<file path="src/rtl/div_seq_pkg.sv">
// Shared types for the sequential signed divider.
// State encoding, default width and the captured sign/overflow bundle.
package div_seq_pkg;

    localparam int DIV_DW = 8;

    typedef enum logic [1:0] {
        IDLE,
        DIVIDE,
        SIGN,
        DONE
    } div_state_e;

    // Operand signs and the overflow case, captured at start and
    // consumed by the sign-correction cycle.
    typedef struct packed {
        logic dvd_neg;
        logic dvs_neg;
        logic ovf;
    } div_t;

endpackage

</file>
<file path="src/rtl/div_seq_if.sv">
// Start/ready handshake and result bus of the divider.
// master drives start and operands; slave returns results and status.
interface div_if #(
    parameter int DW = 8
);
    logic          i_start;
    logic [DW-1:0] i_dividend;
    logic [DW-1:0] i_divisor;
    logic [DW-1:0] o_quotient;
    logic [DW-1:0] o_remainder;
    logic          o_ready;
    logic          o_busy;
    logic          o_div_zero;
    logic          o_ovf;

    modport master (
        output i_start, i_dividend, i_divisor,
        input  o_quotient, o_remainder, o_ready,
        input  o_busy, o_div_zero, o_ovf
    );

    modport slave (
        input  i_start, i_dividend, i_divisor,
        output o_quotient, o_remainder, o_ready,
        output o_busy, o_div_zero, o_ovf
    );
endinterface

</file>
<file path="src/rtl/div_seq_shift_sub.sv">
// One restoring-division step: shift {A,Q} left, trial-subtract M.
// Ports: a/q/m current state in, a_nxt/q_nxt next state out.
module div_shift_sub #(
    parameter int DW = 8
) (
    input  logic [DW:0]   a,
    input  logic [DW-1:0] q,
    input  logic [DW-1:0] m,
    output logic [DW:0]   a_nxt,
    output logic [DW-1:0] q_nxt
);

    // One guard bit above A so the trial result sign is unambiguous.
    logic [DW+1:0] a_sh;
    logic [DW+1:0] t;

    assign a_sh = {a, q[DW-1]};
    assign t    = a_sh - {2'b00, m};

    always_comb begin
        a_nxt = a_sh[DW:0];
        q_nxt = {q[DW-2:0], 1'b0};
        if (!t[DW+1]) begin
            a_nxt = t[DW:0];
            q_nxt = {q[DW-2:0], 1'b1};
        end
    end

endmodule

</file>
<file path="src/rtl/div_seq.sv">
// Sequential signed restoring divider, one quotient bit per clock.
// Ports: i_clk, i_rst (sync, active-low), bus (div_if slave).
module div_seq
    import div_seq_pkg::*;
#(
    parameter int DW = DIV_DW
) (
    input logic  i_clk,
    input logic  i_rst,
    div_if.slave bus
);

    localparam int CW = $clog2(DW + 1);

    div_state_e    state_q;
    div_state_e    state_d;
    div_t          sgn_q;
    logic [DW:0]   a_q;
    logic [DW-1:0] q_q;
    logic [DW-1:0] m_q;
    logic [CW-1:0] cnt_q;
    logic [DW-1:0] quo_q;
    logic [DW-1:0] rem_q;
    logic          dz_q;
    logic          ovf_q;

    logic [DW:0]   a_nxt;
    logic [DW-1:0] q_nxt;
    logic          accept;
    logic          dvs_zero;
    logic          ovf_in;
    logic [DW-1:0] dvd_mag;
    logic [DW-1:0] dvs_mag;

    // Magnitudes are unsigned DW bits, so the most-negative value
    // becomes 2^(DW-1) without loss.
    assign dvd_mag = bus.i_dividend[DW-1] ? -bus.i_dividend
                                          : bus.i_dividend;
    assign dvs_mag = bus.i_divisor[DW-1] ? -bus.i_divisor
                                         : bus.i_divisor;

    assign dvs_zero = (bus.i_divisor == '0);
    assign ovf_in   = (bus.i_dividend == {1'b1, {(DW-1){1'b0}}})
                   && (bus.i_divisor == '1);

    assign accept = bus.i_start
                 && ((state_q == IDLE) || (state_q == DONE));

    div_shift_sub #(
        .DW(DW)
    ) u_step (
        .a    (a_q),
        .q    (q_q),
        .m    (m_q),
        .a_nxt(a_nxt),
        .q_nxt(q_nxt)
    );

    always_comb begin
        state_d = state_q;
        unique case (state_q)
            IDLE, DONE: begin
                if (bus.i_start) begin
                    state_d = dvs_zero ? DONE : DIVIDE;
                end
            end
            DIVIDE: begin
                if (cnt_q == CW'(1)) begin
                    state_d = SIGN;
                end
            end
            SIGN:    state_d = DONE;
            default: state_d = IDLE;
        endcase
    end

    always_ff @(posedge i_clk) begin
        if (!i_rst) begin
            state_q <= IDLE;
            sgn_q   <= '0;
            a_q     <= '0;
            q_q     <= '0;
            m_q     <= '0;
            cnt_q   <= '0;
            quo_q   <= '0;
            rem_q   <= '0;
            dz_q    <= 1'b0;
            ovf_q   <= 1'b0;
        end else begin
            state_q <= state_d;
            if (accept) begin
                sgn_q.dvd_neg <= bus.i_dividend[DW-1];
                sgn_q.dvs_neg <= bus.i_divisor[DW-1];
                sgn_q.ovf     <= ovf_in;
                a_q           <= '0;
                q_q           <= dvd_mag;
                m_q           <= dvs_mag;
                cnt_q         <= CW'(DW);
                dz_q          <= dvs_zero;
                ovf_q         <= 1'b0;
                if (dvs_zero) begin
                    quo_q <= '0;
                    rem_q <= bus.i_dividend;
                end
            end else if (state_q == DIVIDE) begin
                a_q   <= a_nxt;
                q_q   <= q_nxt;
                cnt_q <= cnt_q - CW'(1);
            end else if (state_q == SIGN) begin
                // Remainder magnitude is below M, so A's low DW bits
                // hold it exactly; negating zero stays zero.
                quo_q <= (sgn_q.dvd_neg ^ sgn_q.dvs_neg) ? -q_q : q_q;
                rem_q <= sgn_q.dvd_neg ? -a_q[DW-1:0] : a_q[DW-1:0];
                ovf_q <= sgn_q.ovf;
            end
        end
    end

    assign bus.o_quotient  = quo_q;
    assign bus.o_remainder = rem_q;
    assign bus.o_ready     = (state_q == DONE);
    assign bus.o_busy      = (state_q == DIVIDE) || (state_q == SIGN);
    assign bus.o_div_zero  = dz_q;
    assign bus.o_ovf       = ovf_q;

endmodule
</file>
<file path="src/flat_wrapper.sv">
// flat-port wrapper written by rule: the top's interface ports become plain ports
module div_seq_flat import div_seq_pkg::*;
#(
    parameter int DW = DIV_DW
)
  (i_clk, i_rst, bus_i_start, bus_i_dividend, bus_i_divisor, bus_o_quotient, bus_o_remainder, bus_o_ready, bus_o_busy, bus_o_div_zero, bus_o_ovf);
  div_if #(.DW(DW)) bus_i ();
  input logic i_clk;
  input logic i_rst;
  input wire logic [$bits(bus_i.i_start)-1:0] bus_i_start;
  input wire logic [$bits(bus_i.i_dividend)-1:0] bus_i_dividend;
  input wire logic [$bits(bus_i.i_divisor)-1:0] bus_i_divisor;
  output wire logic [$bits(bus_i.o_quotient)-1:0] bus_o_quotient;
  output wire logic [$bits(bus_i.o_remainder)-1:0] bus_o_remainder;
  output wire logic [$bits(bus_i.o_ready)-1:0] bus_o_ready;
  output wire logic [$bits(bus_i.o_busy)-1:0] bus_o_busy;
  output wire logic [$bits(bus_i.o_div_zero)-1:0] bus_o_div_zero;
  output wire logic [$bits(bus_i.o_ovf)-1:0] bus_o_ovf;
  assign bus_i.i_start = bus_i_start;
  assign bus_i.i_dividend = bus_i_dividend;
  assign bus_i.i_divisor = bus_i_divisor;
  assign bus_o_quotient = bus_i.o_quotient;
  assign bus_o_remainder = bus_i.o_remainder;
  assign bus_o_ready = bus_i.o_ready;
  assign bus_o_busy = bus_i.o_busy;
  assign bus_o_div_zero = bus_i.o_div_zero;
  assign bus_o_ovf = bus_i.o_ovf;
  div_seq #(.DW(DW)) u_core (.i_clk(i_clk), .i_rst(i_rst), .bus(bus_i));
endmodule
</file>
<file path="config.mk">
export PLATFORM = asap7
export DESIGN_NAME = div_seq_flat
export DESIGN_NICKNAME = d
export VERILOG_FILES = /design/src/rtl/div_seq_pkg.sv /design/src/rtl/div_seq_if.sv /design/src/rtl/div_seq_shift_sub.sv /design/src/rtl/div_seq.sv /design/src/flat_wrapper.sv
export SDC_FILE = /design/constraint.sdc
export NUM_CORES = 1
export LEC_CHECK = 0
export BUFFER_PORTS_ARGS = -buffer_cell BUFx2_ASAP7_75t_R
export CAP_MARGIN = 20
export CORE_MARGIN = 1
export CORE_UTILIZATION = 30
export CORNER = TC
export CTS_BUF_LIST = BUFx4_ASAP7_75t_R
export DETAILED_ROUTE_END_ITERATION = 6
export MAX_ROUTING_LAYER = M5
export PLACE_DENSITY_LB_ADDON = 0.1
export SLEW_MARGIN = 20
export SYNTH_ARGS = -nofsm -noshare
export SYNTH_HDL_FRONTEND = slang
export SYNTH_SLANG_ARGS = --single-unit
</file>
<file path="constraint.sdc">
# times in ps, capacitances in fF
create_clock -name i_clk -period 380 [get_ports i_clk]
set_clock_uncertainty 5 [all_clocks]
set_input_delay 19 -clock i_clk [delete_from_list [all_inputs] [get_ports i_clk]]
set_output_delay 19 -clock i_clk [all_outputs]
set_load 1 [all_outputs]
</file>
# Word-level counts from Yosys, hierarchy flattened
# Index checks and enable logic that the tools add are counted.
# word_totals
regBits	52
inputBits	19
output_inout_bits	20
# op_classes
add_sub_neg	6
n_eq_ne	10
muxes	22
bitwise	3
n_reduce_logical	13
# op_table
op	count
8-bit two-way mux	14
8-bit negation	4
8-bit == test, second input constant	2
10-bit by 8-bit subtractor with 10-bit output	1
9-bit two-way mux	1
8-bit logical NOT	1
4-bit two-way mux	2
2-bit two-way mux	3
2-bit case mux with 3 select lines	1
2-bit == test, second input constant	2
4-bit by 1-bit == test with 1-bit output, second input constant	1
2-bit by 1-bit inequality test with 1-bit output, second input constant	2
2-bit inequality test, second input constant	2
2-bit AND reduction	2
2-bit nonzero test	2
2-bit OR reduction	2
4-bit by 1-bit subtractor with 4-bit output, second input constant	1
3-bit AND reduction	1
2-bit by 1-bit == test with 1-bit output, second input constant	1
1-bit logical AND	2
2-bit logical NOT	1
1-bit logical OR	2
1-bit NOT	2
1-bit two-way mux	1
1-bit bitwise XOR	1

# Depth between registers and ports, before layout
# Gate-level depths: netlist of the first run.
# depth
depth_word	5
mapped_depth	9
depth_no_buf	9

# Modules after synthesis
# From an unflattened synthesis of the first run, not the netlist that was laid out.
# unflattened
cells_unflattened	426
hier_area_um2	51.526
# by_module_without_submodules
mod	n_inst	cells_each	area_per_inst_um2
div_seq	1	337	41.845
div_shift_sub	1	89	9.681

# Least setup slack after synthesis of the first run
# No wires, ideal clock.
# synth_timing
kind	reg-to-reg
start	reg u_core.a_q[0]
end	reg u_core.a_q[1]
t_arrival_ps	320.7
required_ps	354.5
path_slack_ps	33.8
stages_incl_launch_ff	10
synth_period_minus_slack_ps	346.2
path_cell_list	DFFHQNx1 BUFx6f INVx1 AND2x2 OR4x1 AO33x2 AO21x2 BUFx12f NAND3x1 AND4x2
# synth_between
elab_chain_cells	2
# synth_rtl
element	line	rtl
from (decl)	div_seq.sv:18	logic [DW:0] a_q;
from (signal assigned)	div_seq.sv:106	a_q <= a_nxt;
10-bit by 8-bit subtractor with 10-bit output	div_seq_shift_sub.sv:18	assign t = a_sh - {2'b00, m};
9-bit two-way mux (*)	div_seq_shift_sub.sv:23	if (!t[DW+1]) begin
# Every way passes the cells marked *; elsewhere a longest branch is shown, timed or not.
# A chain may end at the register's enable or synchronous reset.

# Worst setup path after layout of the first run
# layout_timing
start	reg u_core.m_q[3]
end	reg u_core.a_q[1]
# layout_between
elab_chain_cells	2
# layout_rtl
element	line	rtl
from (decl)	div_seq.sv:20	logic [DW-1:0] m_q;
from (signal assigned)	div_seq.sv:97	m_q <= dvs_mag;
10-bit by 8-bit subtractor with 10-bit output	div_seq_shift_sub.sv:18	
9-bit two-way mux	div_seq_shift_sub.sv:23	
# Every way passes these cells.

==> results of run 1 <==
## layout make-up
type / count / share of cell area, %
clock buffers: 6 / 1.06
repair buffers: 65 / 8.71
well taps: 96 / 4.83
flip-flops and latches: 52 / 26.2
multi-input cells: 293 / 55.6
inverters: 45 / 3.55
clock inverters: 1 / 0.101
## how the worst max path moves through the flow
stage / cells past startpoint / to
floorplan: 9 / u_core.a_q[1]
global placement: 7 / u_core.a_q[1]
detailed placement: 6 / u_core.a_q[1]
CTS: 6 / u_core.a_q[1]
global route: 6 / u_core.a_q[1]
finish: 6 / u_core.a_q[1]
## sequential cells by signal, summed over array words and instances (netlist names)
signal,cells
u_core.bus.o_quotient,8
u_core.m_q,8
u_core.sgn_q,3
u_core.cnt_q,4
u_core.bus.o_remainder,8
u_core.q_q,8
u_core.state_q,2
u_core.bus.o_ovf,1
u_core.bus.o_div_zero,1
u_core.a_q,9
## power breakdown
part	switching (mW)	total, mW	leakage [nW]	internal [mW]
combinational	0.116	0.240	39.0	0.124
clock	0.0525	0.0819	0.767	0.0294
sequential	0.0163	0.202	11.6	0.186
total	0.185	0.524	51.4	0.339
## critical path, cell delays in order (launching register included)
cell and delay, ps:
DFFHQNx1_ASAP7_75t_R 71, AO22x1_ASAP7_75t_R 44, OR4x1_ASAP7_75t_R 48, AO33x2_ASAP7_75t_R 46
AO21x2_ASAP7_75t_R 52, NAND3x1_ASAP7_75t_R 33, AND4x2_ASAP7_75t_R 38
## metrics by stage
step	hold WS, ps	total power [mW]
after floorplan	32.3	0.425
after global placement	53.8	0.449
after detailed placement	53.1	0.449
after CTS	0.468	0.528
after global routing	0.407	0.543
final	1.79	0.524
## logic make-up after synthesis
family / synth area share (%)
simple gates: 25.1
compound gates: 24.6
buf+inv: 8.71
flops: 29.2
xor+xnor: 11.7
fa+ha+maj: 0.646
## cells in the final DEF (no fill, tap or decap), types with 4 or more instances in the layout
cell,synthesis,routed
AND4x1_ASAP7_75t_R,7,7
OA21x2_ASAP7_75t_R,20,20
INVx1_ASAP7_75t_R,41,41
AOI211x1_ASAP7_75t_R,4,4
AO21x1_ASAP7_75t_R,25,25
OR3x1_ASAP7_75t_R,20,20
NAND2x1_ASAP7_75t_R,31,31
XNOR2x2_ASAP7_75t_R,31,31
OAI22x1_ASAP7_75t_R,6,6
OAI21x1_ASAP7_75t_R,8,8
DFFHQNx1_ASAP7_75t_R,52,52
XOR2x2_ASAP7_75t_R,7,7
AND3x1_ASAP7_75t_R,23,23
BUFx4_ASAP7_75t_R,0,6
OA211x2_ASAP7_75t_R,24,24
OR2x2_ASAP7_75t_R,5,5
AO32x1_ASAP7_75t_R,7,7
INVx2_ASAP7_75t_R,3,4
NOR2x1_ASAP7_75t_R,15,15
NAND3x1_ASAP7_75t_R,4,4
AOI21x1_ASAP7_75t_R,5,5
BUFx2_ASAP7_75t_R,25,44
AND2x2_ASAP7_75t_R,26,26
AO22x1_ASAP7_75t_R,4,4
BUFx3_ASAP7_75t_R,1,21
## layer usage
| layer | wire length, um | share of wire (%) | global-route usage (%) | vias to the layer above |
|---|---|---|---|---|
| M4 | 49 | 4.1 | 1.43 | 22 |
| M5 | 25 | 2.1 | 1.58 | 0 |
| M1 | - | - | - | 1528 |
| M2 | 563 | 47 | 16.1 | 2139 |
| M7 | 0 | 0 | - | - |
| M6 | 0 | 0 | - | 0 |
| M3 | 548 | 46 | 11.9 | 121 |
## what timing repair did
action / CTS / global route
setup buffers: 0 / 0
setup endpoints to repair: 0 / 0
endpoints found under the hold margin: 4 / 0
hold buffers: 6 / 0
gates resized for setup: 0 / 0
==> summary by stage, run 1 <==
Die
The die is 15.2 um wide. The total area inside the core boundary comes to 170 um^2. The chip height is about 15 um. Pin placement for this block handled 39 I/O pins. For this configuration, the core starts out at a cell density of approximately 31%.

The die covers approximately 230 um^2. The floorplan row count is 48.

Clock network
The tree built by TritonCTS fans out to 52 sinks. The root buffer cell chosen for the clock tree is BUFx4_ASAP7_75t_R. The CTS buffer count is 5. After clock tree synthesis, the clock-pin slew on the worst setup and hold paths is 28 ps. TritonCTS built the clock tree. The clock passes through at most 2 buffers. The H-tree depth reported by CTS is 2. The clock reaches the later pin of the worst-skew pair after 61 ps.

Final layout
The area occupied by multi-input gates is 32.2 um^2. The area added between synthesis and finish is 11.7%. The footprint of the flip-flops and latches is approximately 15 um^2. The filler cell count in the final layout is between 800 and 900. Cells fill 34.1% of the core in the end. Of the cells placed in the final design, the portion with a size suffix greater than 1 is 42.6%. The repair_antennas step left the layout with diodes totalling 0. The net count of the finished layout is 482. Summing all non-filler instances in the final layout gives an area of 57.9 um^2.

For this run, the number of standard cells in the final layout without fillers is 558.

Synthesis
Yosys attributes the largest share of cell area to DFFHQNx1_ASAP7_75t_R (29%), XNOR2x2_ASAP7_75t_R (9.6%), OA211x2_ASAP7_75t_R (5.4%), NAND2x1_ASAP7_75t_R (5.2%), AND2x2_ASAP7_75t_R (4.4%). The post-synthesis average cell area is 0.124 um^2. The top cell type by area accounts for 29.2% of the synthesized area. The share of the Yosys chip area taken by registers is around 29%.

Synthesis inferred 52 register bits. Ranked by instance count, the synthesized netlist is headed by DFFHQNx1_ASAP7_75t_R (52), INVx1_ASAP7_75t_R (41), NAND2x1_ASAP7_75t_R (31), XNOR2x2_ASAP7_75t_R (31), AND2x2_ASAP7_75t_R (26). The biggest area contributor in the post-synthesis netlist is DFFHQNx1_ASAP7_75t_R. The primary flip-flop cell chosen by synthesis mapping is DFFHQNx1_ASAP7_75t_R. The cell with the most instances after synthesis is DFFHQNx1_ASAP7_75t_R. After synthesis, the netlist uses 40 different library cells. The number of cells produced by synthesis is 419. Counting every net in the synthesized netlist gives between 400 and 500. The Yosys warning count is 1. The share of synthesized flip-flops with an asynchronous set or reset is 0%. In this run the cell area of the synthesized design comes to 51.9 um^2.

Worst hold path
The worst hold path passes through 4 cells. The startpoint identified for the worst hold timing path is bus_i_dividend[2]. The worst hold path terminates at u_core.bus.o_remainder[2]. The worst hold path belongs to the class in2reg.

Worst setup path
STA puts the critical path data arrival time at 395 ps. The reg-to-reg endpoint is u_core.a_q[1]. The worst register-to-register path begins at u_core.m_q[3]. For the worst flop-to-flop path, the logic depth is 6. The type of the worst setup path is reg2reg.

STA classifies the critical path endpoint as a flop. The critical path required time is 425 ps. In this run the worst path has a maximum fanout of 16. The minimum setup slack among reg-to-reg paths is 29 ps. The sort of element at the start of the critical path is a flop. In this run the worst setup path begins at u_core.m_q[3].

STA
The post-route minimum period is 351 ps. The worst relative slew slack is 56.4%. Setup repair after global routing left no endpoint under its margin.

The final-report max-slew violation count is 0. At the pin with the least slew margin, the transition time is 140 ps. The final setup violation count is 0. For this run, the top clock speed supported by timing is approximately 2.9 GHz. After layout, the worst path uses 92.3% of the clock period. In the final timing run, aggregate negative setup slack is 0 ps. The number of hold violations in the final report came to 0. The post-route worst setup slack is 29.4 ps.

Placement
The post-placement worst setup slack is 30.5 ps. The HPWL after detailed placement is 880 um. The placed instances occupy a cell area of 56.8 um^2.

The number of placed instances, taps included, is 545. The final estimated routing congestion in global placement is between 0.5 and 0.6. The number of buffers inserted by port buffering is 38.

Detailed routing
The number of vias per cell is about 7. The first detailed-routing pass ran for 4 iterations. The DRC violation count after routing is 0. For this block, the initial DRC count from the detailed router was 64. The total number of vias is 3810. The wire length per cell after detailed routing is 2.13 um. The post-detailed-route count of antenna-violating nets is 0. The routed wire length is 1190 um.

Global routing
The largest net degree at the start of global routing is 31. For this run, the total global-route usage over all layers was measured as 8.30%. The number of global-route vias before repair is 3542. The first global-routing pass estimated 1840 um of wire. The leftover overflow at the end of global routing is 0.

Pwr
The leakage power is 51.4 nW. The power density over the cells is roughly 9000 nW/um^2. VDD sags by at most 1.90 mV.

Run
The count of max-cap constraint violations is 0.

Status
The run finished with clean final reports.
Note: power is estimated with default switching activity, not from simulation.
==> run 2, diff against run 1 <==
--- a/config.mk
+++ b/config.mk
@@ -7,7 +7,7 @@
 export LEC_CHECK = 0
 export BUFFER_PORTS_ARGS = -buffer_cell BUFx2_ASAP7_75t_R
 export CAP_MARGIN = 20
-export CORE_MARGIN = 1
+export CORE_ASPECT_RATIO = 0.7
 export CORE_UTILIZATION = 30
 export CORNER = TC
 export CTS_BUF_LIST = BUFx4_ASAP7_75t_R
==> run 2 against run 1 <==
Against the previous run:
- final cell count fell by 2.5%
- sequential share of layout area rose by 0.17 points
- flip-flop and latch count did not move
- count of clock-buffer cells in the layout fell by 1
- non-clock buffer count rose by 2
- setup slack got worse by 1.9 ps
- clock power fell by 3.7%
- utilization barely moved
- first-iteration DRC count rose by 63%
- sequential power barely moved
- combinational power rose by 2%
==> summary by stage, run 2 (same netlist as run 1, synthesis figures left out) <==
Status
The run finished with clean final reports.

Clock network
The clock insertion delay at the later pin of the skew report is 60 ps (about the same). The root buffer cell is BUFx4_ASAP7_75t_R. The count of buffers added by post-CTS timing repair for setup is 0 (unchanged).

The H-tree depth reported by CTS is 2 (unchanged). The clock-pin slew on the worst setup and hold paths is 31 ps (+3 ps). The sink count of the clock tree is 52 (unchanged). The clock tree buffer depth is 2 (unchanged). TritonCTS built the clock tree. The CTS buffer count is 5 (unchanged).

Detailed routing
The routed length on M2 came to 654 um (+16%). The wire length on M3 is 467 um (-15%). The DRC violation count after routing was 0 (unchanged). The DRC violation total after the first TritonRoute iteration came to 104 (+63%). The wire length per cell after detailed routing is 2.24 um (+5.4%). The post-detailed-route count of antenna-violating nets is 0 (unchanged).

The routed wire length is 1220 um (+2.8%). The total number of vias is 3788 (-0.58%). The highest metal layer carrying signal wires in the routed design is M5. The number of iterations in the first detailed-routing pass is 6 (+2).

The M4 wirelength from detailed routing is 84 um (+71%). The number of vias per cell is 6.96 (+2.0%).

Worst hold path
The tightest min-delay check is of the in2reg type.

Final layout
The area occupied by multi-input gates came to 32.2 um^2 (unchanged). The largest register by flop count is u_core.a_q. The filler cell count in the final layout is 804 (-8.0%). The number of nets in the layout is 484 (+0.41%).

The ratio of cells with drive above 1 in the final layout came to 42.9% (+0.25 points). Leaving out fill and tap cells, the most frequent cells in the layout are DFFHQNx1_ASAP7_75t_R (52), BUFx2_ASAP7_75t_R (46), INVx1_ASAP7_75t_R (41). Relative to the synthesized area, the layout overhead comes to 11.0%. The flip-flop count of the largest register, all copies and words added is 9 (unchanged). The footprint of the flip-flops and latches is 15.2 um^2 (unchanged). The antenna cell count is 0 (unchanged). The most common cell after layout, fill and taps aside is DFFHQNx1_ASAP7_75t_R.

Die
The floorplan die area is 230 um^2 (+0.37%). The chip height is 13.0 um (-14%). The floorplan row count is 40 (-17%). The area of the core came to 169 um^2 (-0.55%). The number of top-level pins is 39 (unchanged).

The x dimension of the die is 17.7 um (+17%). The initial cell density of the core is 30.7% (+0.17 points).

Placement
The HPWL after detailed placement is 923 um (+4.9%). The final estimated routing congestion in global placement is 0.594 (+3.7%). The number of buffers inserted by port buffering is 38 (unchanged).

STA
The final-report max-slew violation count was 0 (unchanged). The share of the cycle needed by the critical path after routing came to 92.7% (+0.49 points). The final sum of negative setup slack was 0 ps (unchanged). The post-route minimum period is 352 ps (+1.85 ps).

The number of hold violations in the final report came to 0 (unchanged). The final setup violation count was 0 (unchanged). The worst hold margin is 2.46 ps (+0.662 ps). The maximum achievable frequency is 2.84 GHz (-0.53%).

Setup repair after global routing left no endpoint under its margin. The worst relative slew slack was 67.3% (+11 points). The pin slew with the least headroom to its limit was 105 ps (-34.8 ps).

Global routing
The leftover overflow at the end of global routing is 0 (unchanged). The wire length of the first global-routing pass is 1840 um (about the same). The number of global-route vias before repair was 3377 (-4.7%). The largest net degree at the start of global routing is 30 (-3.2%).

The total routing resource utilization after global routing is 8.34% (+0.039 points).

Worst setup path
The origin of the worst setup path is u_core.m_q[3]. The worst setup path is of the reg2reg kind. The minimum setup slack among reg-to-reg paths is 28 ps (-2 ps). The data arrival time of the worst path came to 395 ps (about the same). STA classifies the critical path startpoint as a flop. STA classifies the critical path endpoint as a flop.

The worst register-to-register path begins at u_core.m_q[3]. Following the worst setup path forward leads to its endpoint at u_core.a_q[5]. The highest fanout seen on the critical path is 13 (-3).

The number of cell instances on the worst register-to-register path is 7 (+1). The critical path required time is 423 ps (-2 ps). The endpoint identified for the worst register-to-register timing path is u_core.a_q[5].

Pwr
The maximum resistive drop on vdd was 1.98 mV (+4.1%). The leakage power is 51.3 nW (about the same). The power density over the cells is 9120 nW/um^2 (+0.80%).

Run
The count of max-cap constraint violations came to 0 (unchanged).
-- run 2: per-stage QoR --
stage	power [mW]	instance area, um^2	utilization [%]	worst slack (ps)	instances
after floorplan	0.425	51.9	-	33.8	419
after global placement	0.454	56.4	33.3	34.6	529
after detailed placement	0.452	56.4	33.3	31.1	529
after CTS	0.527	57.5	34.0	30.3	543
after global routing	0.543	57.6	34.0	19.8	544
final	0.525	57.6	34.0	27.6	544
-- run 2: layout make-up --
cell class | count | share of cell area, %
Clock buffer | 5 | 0.886
Clock inverter | 2 | 0.203
Inverter | 45 | 3.57
Multi-Input combinational cell | 293 | 55.9
Sequential cell | 52 | 26.3
Tap cell | 80 | 4.05
Timing Repair Buffer | 67 | 9.01
-- run 2: how the worst min path moves through the flow --
stage                                endpoint                       from  depth (start not counted)  slack, ps
floorplan                       u_core.q_q[5]          bus_i_dividend[5]                          2         32
global placement    u_core.bus.o_remainder[3]  u_core.bus.o_remainder[3]                          1         54
detailed placement  u_core.bus.o_remainder[0]  u_core.bus.o_remainder[0]                          1         54
CTS                 u_core.bus.o_remainder[2]          bus_i_dividend[2]                          4        0.7
global route                    u_core.q_q[5]          bus_i_dividend[5]                          4          2
finish                          u_core.q_q[5]          bus_i_dividend[5]                          4          2
-- run 2: per-layer routing --
metal / vias to the layer above / GRT usage (%)
M1: 1532 / -
M2: 2059 / 18.6
M3: 176 / 10.0
M4: 21 / 1.82
M5: 0 / 0.854
M6: 0 / -
M7: - / -
-- run 2: timing repair --
| action | 4_1_cts | 5_1_grt |
|---|---|---|
| gates resized for setup | 0 | 0 |
| endpoints found under the setup margin | 0 | 0 |
| hold endpoints to repair | 10 | 1 |
| hold buffers | 7 | 1 |
-- run 2: critical path, cell delays in order, from the launching register on --
cell                  delay (ps)
DFFHQNx1_ASAP7_75t_R          72
AO22x1_ASAP7_75t_R            45
OR4x1_ASAP7_75t_R             49
AO33x2_ASAP7_75t_R            47
AO21x2_ASAP7_75t_R            46
BUFx3_ASAP7_75t_R             34
OAI22x1_ASAP7_75t_R           14
OA21x2_ASAP7_75t_R            27
-- run 2: power breakdown --
group | internal, mW | total, mW | switching (mW)
Sequential | 0.186 | 0.202 | 0.0164
Clock | 0.0256 | 0.0789 | 0.0533
Combinational | 0.126 | 0.244 | 0.118
Total | 0.338 | 0.525 | 0.188
==> run 3, diff against run 2 <==
--- a/config.mk
+++ b/config.mk
@@ -8,7 +8,7 @@
 export BUFFER_PORTS_ARGS = -buffer_cell BUFx2_ASAP7_75t_R
 export CAP_MARGIN = 20
 export CORE_ASPECT_RATIO = 0.7
-export CORE_UTILIZATION = 30
+export CORE_UTILIZATION = 38
 export CORNER = TC
 export CTS_BUF_LIST = BUFx4_ASAP7_75t_R
 export DETAILED_ROUTE_END_ITERATION = 6
--- a/constraint.sdc
+++ b/constraint.sdc
@@ -3,4 +3,4 @@
 set_clock_uncertainty 5 [all_clocks]
 set_input_delay 19 -clock i_clk [delete_from_list [all_inputs] [get_ports i_clk]]
 set_output_delay 19 -clock i_clk [all_outputs]
-set_load 1 [all_outputs]
+set_load 5 [all_outputs]
==> run 3 against run 2 <==
Against the previous run:
- via count up 1.3%
- largest cell class unchanged
- critical path type unchanged
- clock power is 1% higher
- sequential power hardly changed
- power increased by 1.9%
- highest routed layer unchanged
- routed wire length down 5.3%
==> summary by stage, run 3 (same netlist as run 1, synthesis figures left out) <==
Final layout
The ratio of cells with drive above 1 in the final layout is 43.3% (+0.37 points). The antenna cell count was 0 (unchanged). The filler cell count in the final layout is 718 (-11%). Relative to the synthesized area, the layout overhead comes to 11.1%.

The number of nets in the layout was 486 (+0.41%). The flip-flop count of the largest register, all copies and words added is 9 (unchanged). The footprint of the flip-flops and latches is 15.2 um^2 (unchanged).

The area occupied by multi-input gates came to 32.2 um^2 (unchanged). The library cell used most frequently in the layout, excluding fill and tap cells, is DFFHQNx1_ASAP7_75t_R. The area of all placed cells without fillers is 57.6 um^2 (+0.10%). The largest register by flop count is u_core.a_q. The top cell types in the final layout, fill and taps aside, are DFFHQNx1_ASAP7_75t_R (52), BUFx2_ASAP7_75t_R (46), INVx1_ASAP7_75t_R (41).

STA
The maximum achievable frequency was 2.84 GHz (about the same). The post-route minimum period is 352 ps (+0.0683 ps). The number of hold violations in the final report is 0 (unchanged). The worst relative slew slack is 55.2% (-12 points).

The share of the cycle needed by the critical path after routing is 92.8% (about the same). The final setup violation count is 0 (unchanged). The worst hold margin was 3.80 ps (+1.34 ps). The final-report max-slew violation count is 0 (unchanged).

The final sum of negative setup slack is 0 ps (unchanged). Setup repair after global routing left no endpoint under its margin. The pin slew with the least headroom to its limit came to 143 ps (+38.7 ps).

Clock network
TritonCTS built the clock tree. The sink count of the clock tree is 52 (unchanged). The clock tree buffer depth came to 2 (unchanged). The CTS buffer count was 5 (unchanged). The clock insertion delay at the later pin of the skew report came to 60 ps (about the same). The clock-pin slew on the worst setup and hold paths is 30 ps (about the same).

The tree is rooted in a BUFx4_ASAP7_75t_R. The H-tree depth reported by CTS is 2 (unchanged).

Die
The x dimension of the die was 16.0 um (-9.9%). The floorplan row count is 35 (-13%). The area of the core was 132 um^2 (-22%). The floorplan die area is 188 um^2 (-18%). The number of top-level pins is 39 (unchanged).

The initial cell density of the core is 39.4% (+8.7 points). The chip height was 11.8 um (-9.4%).

Placement
The post-detailed-placement cell area is 56.4 um^2 (unchanged). The final estimated routing congestion in global placement came to 0.612 (+3.0%). The HPWL after detailed placement is 886 um (-4.1%). The number of buffers inserted by port buffering came to 38 (unchanged).

Detailed routing
The routed wire length came to 1160 um (-5.3%). The DRC violation count after routing is 0 (unchanged). The total number of vias is 3838 (+1.3%).

The number of vias per cell is 7.15 (+2.6%). The DRC violation total after the first TritonRoute iteration is 72 (-31%). The post-detailed-route count of antenna-violating nets is 0 (unchanged). The number of iterations in the first detailed-routing pass is 4 (-2).

The wire length per cell after detailed routing is 2.15 um (-4.1%).

Global routing
The total routing resource utilization after global routing is 9.81% (+1.5 points). The largest net degree at the start of global routing is 24 (-20%). The leftover overflow at the end of global routing was 0 (unchanged). The number of global-route vias before repair is 3495 (+3.5%).

The wire length of the first global-routing pass came to 1820 um (-1.1%).

Worst setup path
For this design, the slowest cell found on the critical path is DFFHQNx1_ASAP7_75t_R. Walking the worst path, the cells encountered are AO22x1 -> OR4x1 -> AO33x2 -> AO21x2 -> BUFx3 -> OAI22x1 -> OA21x2. The highest fanout seen on the critical path is 13 (unchanged). STA classifies the critical path startpoint as a flop.

The worst setup path is of the reg2reg kind. The endpoint kind of the worst setup timing path is a flop. The critical path required time is 424 ps (about the same). The data arrival time of the worst path is 397 ps (+2 ps). The number of cell instances on the worst register-to-register path is 7 (unchanged). The peak per-stage delay on the critical path is 72 ps (about the same).

Status
The flow ran to the end, and the final reports show no timing, DRC or antenna violations.

Pwr
The power density over the cells is 9280 nW/um^2 (+1.8%). The leakage power is 51.8 nW (+1.0%). The maximum resistive drop on vdd came to 2.23 mV (+13%).

Worst hold path
The tightest min-delay check is of the in2reg type. The number of cells traversed by the worst hold path is 4 (unchanged).

Run
The count of max-cap constraint violations was 0 (unchanged).
run 3: cell count changes in the layout (fill, tap and decap cells not counted):
cell	change
BUFx6f_ASAP7_75t_R	+2
INVx2_ASAP7_75t_R	+1
run 3: repair_timing:
| item | in CTS | in global routing |
|---|---|---|
| gates resized for setup | 0 | 0 |
| hold buffers | 8 | 0 |
| hold endpoints to repair | 6 | 0 |
| setup buffers | 0 | 0 |
run 3: worst paths after layout:
check / startpoint / end / slack [ps]
max: u_core.m_q[3] / u_core.a_q[5] / 28
min: bus_i_dividend[5] / u_core.q_q[5] / 4
max reg2reg: u_core.m_q[3] / u_core.a_q[5] / 28
min reg2reg: u_core.bus.o_remainder[2] / u_core.bus.o_remainder[2] / 53
run 3: layout make-up:
| cell class | count | area share [%] |
|---|---|---|
| Tap cell | 70 | 3.54 |
| Inverter | 45 | 3.57 |
| Sequential cell | 52 | 26.3 |
| Clock inverter | 3 | 0.304 |
| Multi-Input combinational cell | 293 | 55.9 |
| Timing Repair Buffer | 69 | 9.51 |
| Clock buffer | 5 | 0.885 |
run 3: metal layers:
| metal | vias up | global-route usage (%) | wire [um] |
|---|---|---|---|
| M6 | 0 | - | 0 |
| M5 | 0 | 1.14 | 14 |
| M2 | 2103 | 21.4 | 601 |
| M3 | 178 | 12.3 | 452 |
| M1 | 1537 | - | - |
| M7 | - | - | 0 |
| M4 | 20 | 1.93 | 85 |
run 3: through the flow:
step	setup WS [ps]	util [%]	total power, mW	std cells
global route	20.3	43.8	0.555	537
CTS	31.4	43.8	0.537	537
detailed placement	29.8	42.8	0.461	521
floorplan	33.8	-	0.432	419
finish	27.5	43.8	0.535	537
global placement	36.2	42.8	0.460	521
run 3: worst max-delay path: cells and delay by family (launching register included):
family,cells,cell delay [ps]
buf+inv,1,34
simple gates,1,49
compound gates,5,179
flops,1,72
run 3: report_power, final:
group	switching [mW]	leakage [nW]	internal (mW)
registers	0.0163	11.6	0.186
clock network	0.0536	0.750	0.0262
logic	0.125	39.5	0.128
total	0.195	51.8	0.340
